[src/rtl/sev_seg_pkg.sv]
// Shared constants for the seven-segment scanner: hex segment table (active-low form)
// and the polarity helper used wherever a segment pattern reaches the pins.
package sev_seg_pkg;

    typedef logic [6:0] seg_t;

    localparam seg_t SEG_OFF = 7'b1111111;

    // Packed {g,f,e,d,c,b,a} patterns, index 15 (F) first so HEX_SEG_AL[n] is digit n.
    localparam logic [15:0][6:0] HEX_SEG_AL = {
        7'b0001110, 7'b0000110, 7'b0100001, 7'b1000110,
        7'b0000011, 7'b0001000, 7'b0010000, 7'b0000000,
        7'b1111000, 7'b0000010, 7'b0010010, 7'b0011001,
        7'b0110000, 7'b0100100, 7'b1111001, 7'b1000000
    };

    function automatic seg_t seg_polarity(input seg_t seg_al, input logic active_low);
        return active_low ? seg_al : ~seg_al;
    endfunction

endpackage

[src/rtl/sev_seg_hex_decoder.sv]
// Combinational hex digit to seven-segment decoder with selectable output polarity.
module sev_seg_hex_decoder
    import sev_seg_pkg::*;
#(
    parameter bit ACTIVE_LOW = 1'b1
) (
    input  logic [3:0] hex,
    output logic [6:0] seg
);

    assign seg = seg_polarity(HEX_SEG_AL[hex], ACTIVE_LOW);

endmodule

[src/rtl/sev_seg_scanner.sv]
// Multiplexed seven-segment scanner: one digit per tick, frame-synchronous capture,
// decimal points, leading-zero blanking, per-digit blink and selectable polarity.
module sev_seg_scanner
    import sev_seg_pkg::*;
#(
    parameter int NUM_DIGITS        = 8,
    parameter int ACTIVE_LOW        = 1,
    parameter int BLINK_HALF_PERIOD = 250
) (
    input  logic                    sclk_1ms,
    input  logic                    rst,
    input  logic [4*NUM_DIGITS-1:0] data,
    input  logic [NUM_DIGITS-1:0]   dp_in,
    input  logic [NUM_DIGITS-1:0]   blink_en,
    input  logic                    blank_lz,
    output logic [6:0]              LED_Out,
    output logic                    LED_DP,
    output logic [NUM_DIGITS-1:0]   LED_Control,
    output logic                    frame_done
);

    localparam int SEL_W = $clog2(NUM_DIGITS);
    localparam int CNT_W = $clog2(BLINK_HALF_PERIOD + 1);
    localparam logic [SEL_W-1:0] SEL_LAST = SEL_W'(NUM_DIGITS - 1);
    localparam logic [CNT_W-1:0] CNT_LAST = CNT_W'(BLINK_HALF_PERIOD - 1);
    localparam bit AL = (ACTIVE_LOW != 0);
    localparam logic [6:0] SEG_OFF_POL = seg_polarity(SEG_OFF, AL);
    localparam logic [NUM_DIGITS-1:0] CTRL_XOR = {NUM_DIGITS{AL}};

    logic [SEL_W-1:0]               sel;
    logic [NUM_DIGITS-1:0][3:0]     shadow_data;
    logic [NUM_DIGITS-1:0]          shadow_dp;
    logic [NUM_DIGITS-1:0]          shadow_blink;
    logic                           shadow_lz;
    logic [CNT_W-1:0]               blink_cnt;
    logic                           blink_on;

    logic [NUM_DIGITS-1:0]          lz_mask;
    logic [3:0]                     cur_hex;
    logic                           cur_dp;
    logic                           cur_blink;
    logic                           blink_off;
    logic                           seg_kill;
    logic                           dp_on;
    logic [NUM_DIGITS-1:0]          onehot;
    logic [6:0]                     dec_seg;

    // Leading-zero run from the top digit; digit 0 is left out so it always shows.
    always_comb begin
        logic run;
        lz_mask = '0;
        run     = shadow_lz;
        for (int i = NUM_DIGITS - 1; i >= 1; i--) begin
            if (run && (shadow_data[i] == 4'h0) && !shadow_dp[i])
                lz_mask[i] = 1'b1;
            else
                run = 1'b0;
        end
    end

    // Digit 0 is driven on the capture edge itself, so it reads the live inputs.
    always_comb begin
        cur_hex   = shadow_data[sel];
        cur_dp    = shadow_dp[sel];
        cur_blink = shadow_blink[sel];
        if (sel == '0) begin
            cur_hex   = data[3:0];
            cur_dp    = dp_in[0];
            cur_blink = blink_en[0];
        end
        blink_off = !blink_on && cur_blink;
        seg_kill  = lz_mask[sel] || blink_off;
        dp_on     = cur_dp && !seg_kill;
        onehot    = '0;
        if (!blink_off)
            onehot[sel] = 1'b1;
    end

    sev_seg_hex_decoder #(
        .ACTIVE_LOW (AL)
    ) u_dec (
        .hex (cur_hex),
        .seg (dec_seg)
    );

    always_ff @(posedge sclk_1ms or posedge rst) begin
        if (rst) begin
            sel          <= '0;
            shadow_data  <= '0;
            shadow_dp    <= '0;
            shadow_blink <= '0;
            shadow_lz    <= 1'b0;
        end else begin
            sel <= (sel == SEL_LAST) ? '0 : sel + 1'b1;
            if (sel == '0) begin
                shadow_data  <= data;
                shadow_dp    <= dp_in;
                shadow_blink <= blink_en;
                shadow_lz    <= blank_lz;
            end
        end
    end

    // Blink timer free-runs independently of the scan frame.
    always_ff @(posedge sclk_1ms or posedge rst) begin
        if (rst) begin
            blink_cnt <= '0;
            blink_on  <= 1'b1;
        end else if (blink_cnt == CNT_LAST) begin
            blink_cnt <= '0;
            blink_on  <= !blink_on;
        end else begin
            blink_cnt <= blink_cnt + 1'b1;
        end
    end

    // Output register stage
    always_ff @(posedge sclk_1ms or posedge rst) begin
        if (rst) begin
            LED_Out     <= SEG_OFF_POL;
            LED_DP      <= AL;
            LED_Control <= CTRL_XOR;
            frame_done  <= 1'b0;
        end else begin
            LED_Out     <= seg_kill ? SEG_OFF_POL : dec_seg;
            LED_DP      <= dp_on ^ AL;
            LED_Control <= onehot ^ CTRL_XOR;
            frame_done  <= (sel == SEL_LAST);
        end
    end

endmodule

[config.mk]
export PLATFORM = asap7
export DESIGN_NAME = sev_seg_scanner
export DESIGN_NICKNAME = d
export VERILOG_FILES = /design/src/rtl/sev_seg_pkg.sv /design/src/rtl/sev_seg_hex_decoder.sv /design/src/rtl/sev_seg_scanner.sv
export SDC_FILE = /design/constraint.sdc
export NUM_CORES = 1
export LEC_CHECK = 0
export ABC_AREA = 1
export BUFFER_PORTS_ARGS = -buffer_cell BUFx2_ASAP7_75t_R
export CAP_MARGIN = 20
export CORE_MARGIN = 1.2
export CORE_UTILIZATION = 52
export CORNER = TC
export DETAILED_ROUTE_END_ITERATION = 10
export PLACE_DENSITY_LB_ADDON = 0.08
export SLEW_MARGIN = 10
export SYNTH_ARGS = -nofsm -noshare
export SYNTH_HDL_FRONTEND = slang
export SYNTH_SLANG_ARGS = --single-unit
export TNS_END_PERCENT = 1
[constraint.sdc]
# times in ps, capacitances in fF
create_clock -name sclk_1ms -period 330 [get_ports sclk_1ms]
set_clock_uncertainty 15 [all_clocks]
set_input_delay 33 -clock sclk_1ms [delete_from_list [all_inputs] [get_ports sclk_1ms]]
set_output_delay 33 -clock sclk_1ms [all_outputs]
set_load 2 [all_outputs]
* After elaboration in Yosys (flattened, before gate mapping)
Memory sizes are Yosys's and may differ from the RTL's.
Cells that the tools add are included.
Widths: inputs -> output; s select.
** Storage, ports and cells
- Bits in registers :: 78
- Memory bits (read-only) :: 112
- Input bits :: 51
- Output and inout bits :: 17
- Logic and storage cells :: 94
- Memories :: 1
** Cells by class
- Add/sub/neg operators :: 2
- Order comparisons :: 3
- Equality and inequality tests :: 2
- Mux-type cells :: 31
- Bitwise operators :: 2
- Reduce and logical (&&, ||, !) cells :: 35
** Memory list
- (no name shown) :: depth 16, bits a word 7, rd ports 1, clocked after memory_dff 0, write ports 0, RTL line sev_seg_hex_decoder.sv:11 : assign seg = seg_polarity(HEX_SEG_AL[hex], ACTIVE_LOW);
** Operators with widths (count)
- $logic_not 4->1 :: 7
- $mux 1 :: 19
- $logic_and 1x1->1 :: 17
- $mux 8 :: 2
- $mux 7 :: 2
- $bmux 4 s3 :: 1
- $bmux 1 s3 :: 3
- $logic_not 1->1 :: 9
- $add 8x1->8 const B :: 1
- $eq 8x8->1 const B :: 1
- $mux 4 :: 2
- $not 8->8 :: 1
- $lt 4x5->1 const B :: 1
- $lt 3x4->1 const B :: 1
- $add 3x1->3 const B :: 1
- $demux 1 s3 :: 1
- $eq 3x3->1 const B :: 1
- $ge 3x1->1 const B :: 1
- $logic_not 3->1 :: 1
- $mux 3 :: 1
- $logic_or 1x1->1 :: 1
- $not 1->1 :: 1

* Longest topological paths before layout
Gate-level depths: netlist of the first run.
- Depth in word-level cells :: 28
- Depth in mapped cells :: 11

* Cells and area by module
From an unflattened synthesis of the first run, not the netlist that was laid out.
** Second synthesis, totals
- Cells, all modules :: 403
- Area, all modules :: 58.364 µm²
** By module, submodules not included
- sev_seg_scanner :: instances 1, cells an instance 367, area each 53.902 µm²
- sev_seg_hex_decoder :: instances 1, cells an instance 36, area each 4.461 µm²

* Worst setup path after synthesis of the first run
Ideal clock, no wire load.
- Kind :: register to register
- Start :: register sel[0]
- End :: register LED_Out[3]
- Setup time :: 20.9 ps
- Arrival time :: 306.4 ps
- Required time :: 294.1 ps
- Slack :: -12.3 ps
- Stages on the path, launching flop included :: 11
- Clock period less this slack :: 342.3 ps
- Cells stage by stage :: DFFASRHQNx1 -> INVx1 -> BUFx4f -> NOR3x1 -> NOR2x1 -> NAND3x1 -> AOI21x1 -> AOI21x1 -> NAND2x1 -> NAND2x1 -> NAND2x2
** On the way
- Word-level cells in the longest chain between the ends :: 6
- Elaborated cells on any way between the ends :: 14
- Those cells by class :: mux: 10; reduce/logical: 3; memory: 1
** RTL lines
- start, declared :: RTL line sev_seg_scanner.sv:30 : logic [SEL_W-1:0] sel;
- start signal, assigned :: RTL line sev_seg_scanner.sv:94 : sel <= (sel == SEL_LAST) ? '0 : sel + 1'b1;
- $bmux 4 s3 / $bmux 1 s3 (equally long branches) :: RTL line sev_seg_scanner.sv:63, sev_seg_scanner.sv:65
- $mux 4 (not written as such) / $mux 1 (equally long branches) :: RTL line sev_seg_scanner.sv:63, sev_seg_scanner.sv:65
- $mux 4 / $mux 1 (equally long branches) :: RTL line sev_seg_scanner.sv:66 : if (sel == '0) begin
- $mem_v2 16x7 / $logic_and 1x1->1 (equally long branches)
- $mux 7 (not written as such) / $logic_or 1x1->1 (equally long branches) :: RTL line sev_seg_hex_decoder.sv:11, sev_seg_scanner.sv:72
- $mux 7 * :: RTL line sev_seg_scanner.sv:125 : LED_Out <= seg_kill ? SEG_OFF_POL : dec_seg;
- end signal, assigned :: RTL line sev_seg_scanner.sv:125
- end, declared :: RTL line sev_seg_scanner.sv:16 : output logic [6:0] LED_Out,
Mark *: on every way between the ends. The rest lies on a longest branch, timed or not. The select of a mux whose other input is x is not followed.
A chain may end at the register's enable or synchronous reset.

* Final worst setup path of the first run
- Start :: register sel[1]
- End :: register shadow_data[13] in the netlist's numbering
** On the way
- Word-level cells in the longest chain between the ends :: 1
** RTL lines
- $logic_not 3->1 :: RTL line sev_seg_scanner.sv:95 : if (sel == '0) begin
- end signal, assigned :: RTL line sev_seg_scanner.sv:96 : shadow_data <= data;
- end, declared :: RTL line sev_seg_scanner.sv:31 : logic [NUM_DIGITS-1:0][3:0] shadow_data;
Every way passes these cells.

==> run_results.csv, run 1 <==
group,metric,value,unit
sta,relSlewSlack,47.4,%
critical_path,ff2ff_path_depth,7,
clocking,clock_latency,66,ps
die,row_count,38,
critical_path,cp_max_fo,83,
critical_path,worst_path_dominant_cell_family,"buffers and inverters",
synthesis,synth_top_area_share,47.2,%
cells_and_area,antenna_cells,0,
clocking,numClockSinks,73,
grt,grt.overflow.total,0,
sta,final-max-slew-violation-count,0,
cells_and_area,fill_cells,519,
sta,setup_violations,4,
grt,grt_max_degree,84,
grt,grt.total_usage,9.53,%
detailed_routing,drtAntennaViolNets,0,
min_path,hp-class,"primary input to flip-flop",
sta,fmax,3.01,GHz
detailed_routing,drt-vias-per-instance,5.94,
power,powerDensity,5820,nW/um^2
detailed_routing,drt-initial-drc-count,119,
die,ioPinCount,68,
cells_and_area,drive_above_1_share,41.9,%
die,die_height,13.0,um
detailed_routing,drc,0,
sta,hold_viol,0,
critical_path,critPathSlowestCell,"DFFASRHQNx1",
critical_path,required,365,ps
grt,grt_pass1_vias,4612,
synthesis,ys_warn_count,1,
die,fp.coreArea,108,um^2
critical_path,cp-start-kind,"flip-flop",
cells_and_area,fin_nets,769,
power,power.share.clock,33.9,%
detailed_routing,firstDrtPassIters,4,
detailed_routing,routed_wl,1290,um
min_path,min_from,"dp_in[0]",
critical_path,timing.rr.start,"sel[1]$_DFF_PP0_",
cells_and_area,final_core_util,76.9,%
clocking,cts_tree,"done",
placement,port_buffers,67,
critical_path,cp.arrival,367,ps
clocking,clock-root-buffer,"BUFx2",
outcome,outcome,"finished with violations",
critical_path,path_cells,"BUFx6f -> NAND2x2 -> NOR2x2 -> BUFx16f -> NOR2x2 -> AO21x1 -> BUFx2",
outcome,violations,"setup timing",
sta,tns,-5.52,ps
clocking,cts_buffers,9,
power,switchingPower,150,uW
power,p_leak,63.3,nW
critical_path,cp_common_cell,"NOR2x2",
critical_path,rr_endpoint,"shadow_data[13]$_DFFE_PP0P_",
die,design.die.area,169,um^2
critical_path,reg2reg_slack,-2,ps
min_path,hold_depth,6,
job,cap_violations,0,
power,finalPower,483,uW
power,pwr-share-comb,20.0,%
synthesis,ys_ff_latch,73,
critical_path,path_class,"flip-flop to flip-flop",
sta,period_minus_slack,332,ps
detailed_routing,routed-via-count,4744,
die,fp.dieW,13.0,um
min_path,min_delay_worst_endpoint,"LED_DP$_DFF_PP1_",
synthesis,seq_area_frac_synth,47.2,%
synthesis,synthCells,416,
synthesis,netlist_top_cells_area,"DFFASRHQNx1 47%, NOR2x1 9.7%, AO21x1 7.8%, NAND2x1 5.5%, OAI21x1 4.8%",
power,power_frac_seq,46.0,%
critical_path,cp-end-kind,"flip-flop",
detailed_routing,route.detailed.wl_per_inst,1.61,um
sta,rsz0062_at_grt,"true",
sta,tightest_slew,168,ps
synthesis,synth.avg_cell_area,0.141,um^2
clocking,clk_path_buf_depth,2,
power,p_int,333,uW
synthesis,synth_cell_types,30,
sta,setup_ws,-2.20,ps
placement,finalWeightedCongestion,0.580,
die,initial_core_util,54.3,%
clocking,htreeDepth,3,
placement,hpwlAfterDp,912,um
critical_path,max_stage_delay,71,ps
clocking,cts.clk_slew.worst_paths,39,ps
cells_and_area,synthToLayoutAreaGrowth,41.7,%
synthesis,synthesis.area,58.6,um^2
power,p_sw_share,31.0,%
power,irDropWorstVdd,2.80,mV
critical_path,crit_buf_inv,3,
sta,fin_hold_ws,5.71,ps
synthesis,yosys.area.top_type,"DFFASRHQNx1",
grt,grt_pass1_wl,2110,um
sta,fin_crit_sh,101,%
[per-layer routing]
layer	global-route usage [%]	vias up	wire, um
M4	3.19	49	121
M3	19.7	276	662
M1	-	1871	-
M7	0	-	0
M5	2.41	0	41
M6	0	0	0
M2	21.2	2548	463
[layout by cell type, fill, tap and decap left out, drive strengths merged, types with 7 or more instances in the layout]
cell	n
NOR2	68
DFFASRHQN	73
OR3	13
OAI21	24
AND2	14
TIEHI	73
INV	57
OA21	10
BUF	249
AO21	52
AOI21	19
NAND2	40
NAND3	7
AND3	7
[through the flow]
step	worst slack [ps]	cell area, um^2	cells
global route	-13.0	83.1	799
detailed placement	0.985	70.5	644
CTS	0.261	81.5	785
finish	-2.20	83.1	799
global placement	5.63	70.5	644
floorplan	-12.3	61.8	488
[worst max-delay path by stage]
| stage | startpoint | to | slack, ps | cells past startpoint |
|---|---|---|---|---|
| 2_1_floorplan | sel[0]$_DFF_PP0_ | LED_Out[3]$_DFF_PP1_ | -12 | 10 |
| 3_3_place_gp | sel[0]$_DFF_PP0_ | LED_DP$_DFF_PP1_ | 6 | 10 |
| 3_5_place_dp | sel[0]$_DFF_PP0_ | LED_Out[3]$_DFF_PP1_ | 1 | 9 |
| 4_1_cts | sel[0]$_DFF_PP0_ | LED_Out[0]$_DFF_PP1_ | 0.3 | 10 |
| 5_1_grt | sel[1]$_DFF_PP0_ | shadow_data[26]$_DFFE_PP0P_ | -13 | 7 |
| 6_report | sel[1]$_DFF_PP0_ | shadow_data[13]$_DFFE_PP0P_ | -2 | 7 |
[area by class of cell]
type	instances	area, um^2	area share (%)
clock buffer	13	1.31	1.58
clock inverter	3	0.248	0.298
inverter	54	2.61	3.14
tap	76	2.22	2.67
tie	73	3.19	3.84
timing repair buffer	236	18.6	22.3
sequential	73	27.7	33.3
multi-input combinational	271	27.3	32.8
[sequential cells by signal (all words and copies together) (netlist names)]
signal / count
LED_Control: 8
blink_on: 1
shadow_data: 28
shadow_dp: 8
LED_Out: 7
sel: 3
shadow_lz: 1
shadow_blink: 7
LED_DP: 1
blink_cnt: 8
frame_done: 1
[worst register-to-register path: cells and delay by family (launching register included)]
kind,cells,stage delay (ps)
simple gates,3,125
buf+inv,3,84
compound gates,1,21
flops,1,71
[power groups by stage]
stage          logic, mW  clock network, mW  registers [mW]
6_report          0.0967              0.164           0.223
5_1_grt            0.102              0.175           0.223
4_1_cts           0.0921              0.165           0.222
3_5_place_dp      0.0683                  0           0.229
3_3_place_gp      0.0675                  0           0.229
2_1_floorplan     0.0471                  0           0.227
[cell families after synthesis]
family | after synthesis | share of synthesized area (%)
compound gates | 113 | 20.0
other cells | 1 | 0.0746
xor+xnor | 2 | 0.547
buf+inv | 71 | 6.89
simple gates | 156 | 25.3
flops | 73 | 47.2
[synthesized netlist by cell type, drive strengths merged]
cell type and number:
OA211 1, AOI22 3, OR3 13, AND5 2
AO21 52, AND4 2, AOI211 1, NAND3 7
BUF 17, AND2 14, XOR2 1, TIEHI 1
DFFASRHQN 73, OA21 10, NAND2 40, OAI22 3
NOR2 68, NOR3 3, XNOR2 1, AND3 7
INV 54, AOI21 19, OAI21 24
[repair_timing]
action,4_1_cts,5_1_grt
hold endpoints to repair,69,14
pin swaps,9,9
setup buffers,6,0
setup endpoints to repair,1,23
hold buffers,119,14
gates resized for setup,5,12
No activity file was read; power rests on OpenSTA's default activity.
==> run 2, diff against run 1 <==
==> constraint.sdc (replaced) <==
# times in ps, capacitances in fF
create_clock -name sclk_1ms -period 290 [get_ports sclk_1ms]
set_clock_uncertainty 15 [all_clocks]
set_input_delay 29 -clock sclk_1ms [delete_from_list [all_inputs] [get_ports sclk_1ms]]
set_output_delay 29 -clock sclk_1ms [all_outputs]
set_load 2 [all_outputs]
==> run_results.csv, run 2 (synthesis gave the netlist of run 1 again) <==
group,metric,value,unit
clocking,clock-root-buffer,"BUFx2",
job,cap_violations,0,
power,p_leak,66.8,nW
critical_path,cp-end-kind,"flip-flop",
cells_and_area,fin_nets,796,
power,irDropWorstVdd,3.67,mV
detailed_routing,drtAntennaViolNets,0,
detailed_routing,routed_wl,1400,um
placement,port_buffers,67,
critical_path,path_class,"flip-flop to flip-flop",
cells_and_area,antenna_cells,0,
cells_and_area,drive_above_1_share,43.3,%
outcome,violations,"setup timing",
sta,tightest_slew,163,ps
cells_and_area,multiInputGateArea,27.2,um^2
sta,hold_viol,0,
die,design.die.area,169,um^2
power,finalPower,530,uW
critical_path,max_stage_delay,79,ps
detailed_routing,m4_length,143,um
sta,fin_crit_sh,115,%
critical_path,cp-start-kind,"flip-flop",
cells_and_area,seqCellArea,27.7,um^2
die,initial_core_util,54.3,%
clocking,numClockSinks,73,
cells_and_area,synthToLayoutAreaGrowth,45.0,%
die,fp.dieW,13.0,um
sta,relSlewSlack,49.1,%
sta,setup_violations,38,
clocking,cts.clk_slew.worst_paths,37,ps
min_path,hp-class,"primary input to flip-flop",
cells_and_area,largest_reg_flops,28,
sta,final-max-slew-violation-count,0,
clocking,cts_tree,"done",
sta,fmax,3.01,GHz
detailed_routing,drt-m2-wl,459,um
grt,grt_pass1_vias,4842,
critical_path,cp.arrival,366,ps
placement,finalWeightedCongestion,0.562,
critical_path,cp_common_cell,"AOI21x1",
grt,grt.total_usage,10.6,%
placement,post-place-ws,-37.1,ps
critical_path,required,324,ps
detailed_routing,firstDrtPassIters,6,
cells_and_area,final_core_util,78.7,%
die,row_count,38,
cells_and_area,instances_no_fill,825,
die,ioPinCount,68,
die,die_height,13.0,um
clocking,clk_path_buf_depth,2,
cells_and_area,final_common_cell,"BUFx2",
critical_path,path_cells,"BUFx6f -> NOR2x2 -> INVx2 -> OAI22x1 -> NOR3x1 -> OAI21x1 -> INVx4 -> AOI21x1 -> AOI21x1 -> NAND2x2",
detailed_routing,drc,0,
grt,grt.overflow.total,0,
detailed_routing,route.detailed.wl_per_inst,1.69,um
clocking,clock_latency,67,ps
detailed_routing,drt-initial-drc-count,106,
cells_and_area,mostFrequentLayoutCells,"211 x BUFx2, 73 x DFFASRHQNx1, 73 x TIEHIx1, 65 x NOR2x1, 52 x AO21x1",
sta,tns,-707,ps
placement,hpwlAfterDp,934,um
outcome,outcome,"finished with violations",
critical_path,critPathSlowestCell,"DFFASRHQNx1",
grt,grt_pass1_wl,2290,um
die,fp.coreArea,108,um^2
sta,setup_ws,-42.5,ps
clocking,cts_buffers,9,
power,powerDensity,6230,nW/um^2
placement,dp_cells,672,
cells_and_area,fill_cells,501,
cells_and_area,regMostFlops,"shadow_data",
critical_path,cp_max_fo,7,
sta,rsz0062_at_grt,"true",
sta,period_minus_slack,333,ps
detailed_routing,m3_wirelength,744,um
clocking,htreeDepth,3,
grt,grt_max_degree,37,
detailed_routing,drt-vias-per-instance,6.02,
detailed_routing,routed-via-count,4966,
==> run 2: critical path, delay by kind of cell (launching register included) <==
| family | cells | cell delay, ps |
|---|---|---|
| buffers and inverters | 3 | 73 |
| AO/OA/AOI/OAI | 4 | 89 |
| AND/OR/NAND/NOR | 3 | 55 |
| flip-flops | 1 | 79 |
==> run 2: per-stage QoR <==
step | hold slack [ps] | cell area, um^2
2_1_floorplan | 21.9 | 61.8
4_1_cts | 1.21 | 84.7
3_3_place_gp | 38.4 | 73.1
3_5_place_dp | 38.7 | 73.1
6_report | 8.92 | 85.0
5_1_grt | 4.58 | 85.0
==> run 2: final timing paths <==
check | from | to | slack, ps | depth (start not counted)
setup / recovery | sel[0]$_DFF_PP0_ | LED_Out[3]$_DFF_PP1_ | -43 | 10
hold / removal | blink_en[0] | LED_Control[7]$_DFF_PP1_ | 9 | 5
setup reg to reg | sel[0]$_DFF_PP0_ | LED_Out[3]$_DFF_PP1_ | -43 | 10
hold reg to reg | shadow_dp[0]$_DFFE_PP0P_ | shadow_dp[0]$_DFFE_PP0P_ | 38 | 1
max in group asynchronous | rst | shadow_blink[2]$_DFFE_PP0P_ | 151 | 5
min in group asynchronous | rst | sel[0]$_DFF_PP0_ | 12 | 4
==> run 2: metal layers <==
metal / global-route usage [%] / part of all wire, %
M3: 23.2 / 53
M2: 22.4 / 33
M6: 0 / 0
M5: 3.39 / 3.4
M4: 2.38 / 10
M7: 0 / 0
==> run 2: power breakdown <==
| group | total, mW | switching, mW | leakage (nW) | internal, mW |
|---|---|---|---|---|
| logic | 0.117 | 0.0540 | 52.2 | 0.0625 |
| clock network | 0.161 | 0.108 | 1.33 | 0.0529 |
| registers | 0.252 | 0.0112 | 13.3 | 0.241 |
| total | 0.530 | 0.174 | 66.8 | 0.356 |
==> run 2: cell type report <==
| class | count | share of cell area (%) |
|---|---|---|
| Clock buffer | 11 | 1.06 |
| Clock inverter | 4 | 0.412 |
| Inverter | 54 | 3.10 |
| Multi-Input combinational cell | 271 | 32.0 |
| Sequential cell | 73 | 32.5 |
| Tap cell | 76 | 2.61 |
| Tie cell | 73 | 3.76 |
| Timing Repair Buffer | 263 | 24.6 |
==> run 2: what timing repair did <==
item                                    in CTS  in global routing
pin swaps                                    5                  4
hold endpoints to repair                    63                  1
resized for setup                           12                  5
setup buffers                                3                  1
endpoints found under the setup margin      29                 60
hold buffers                               133                  1
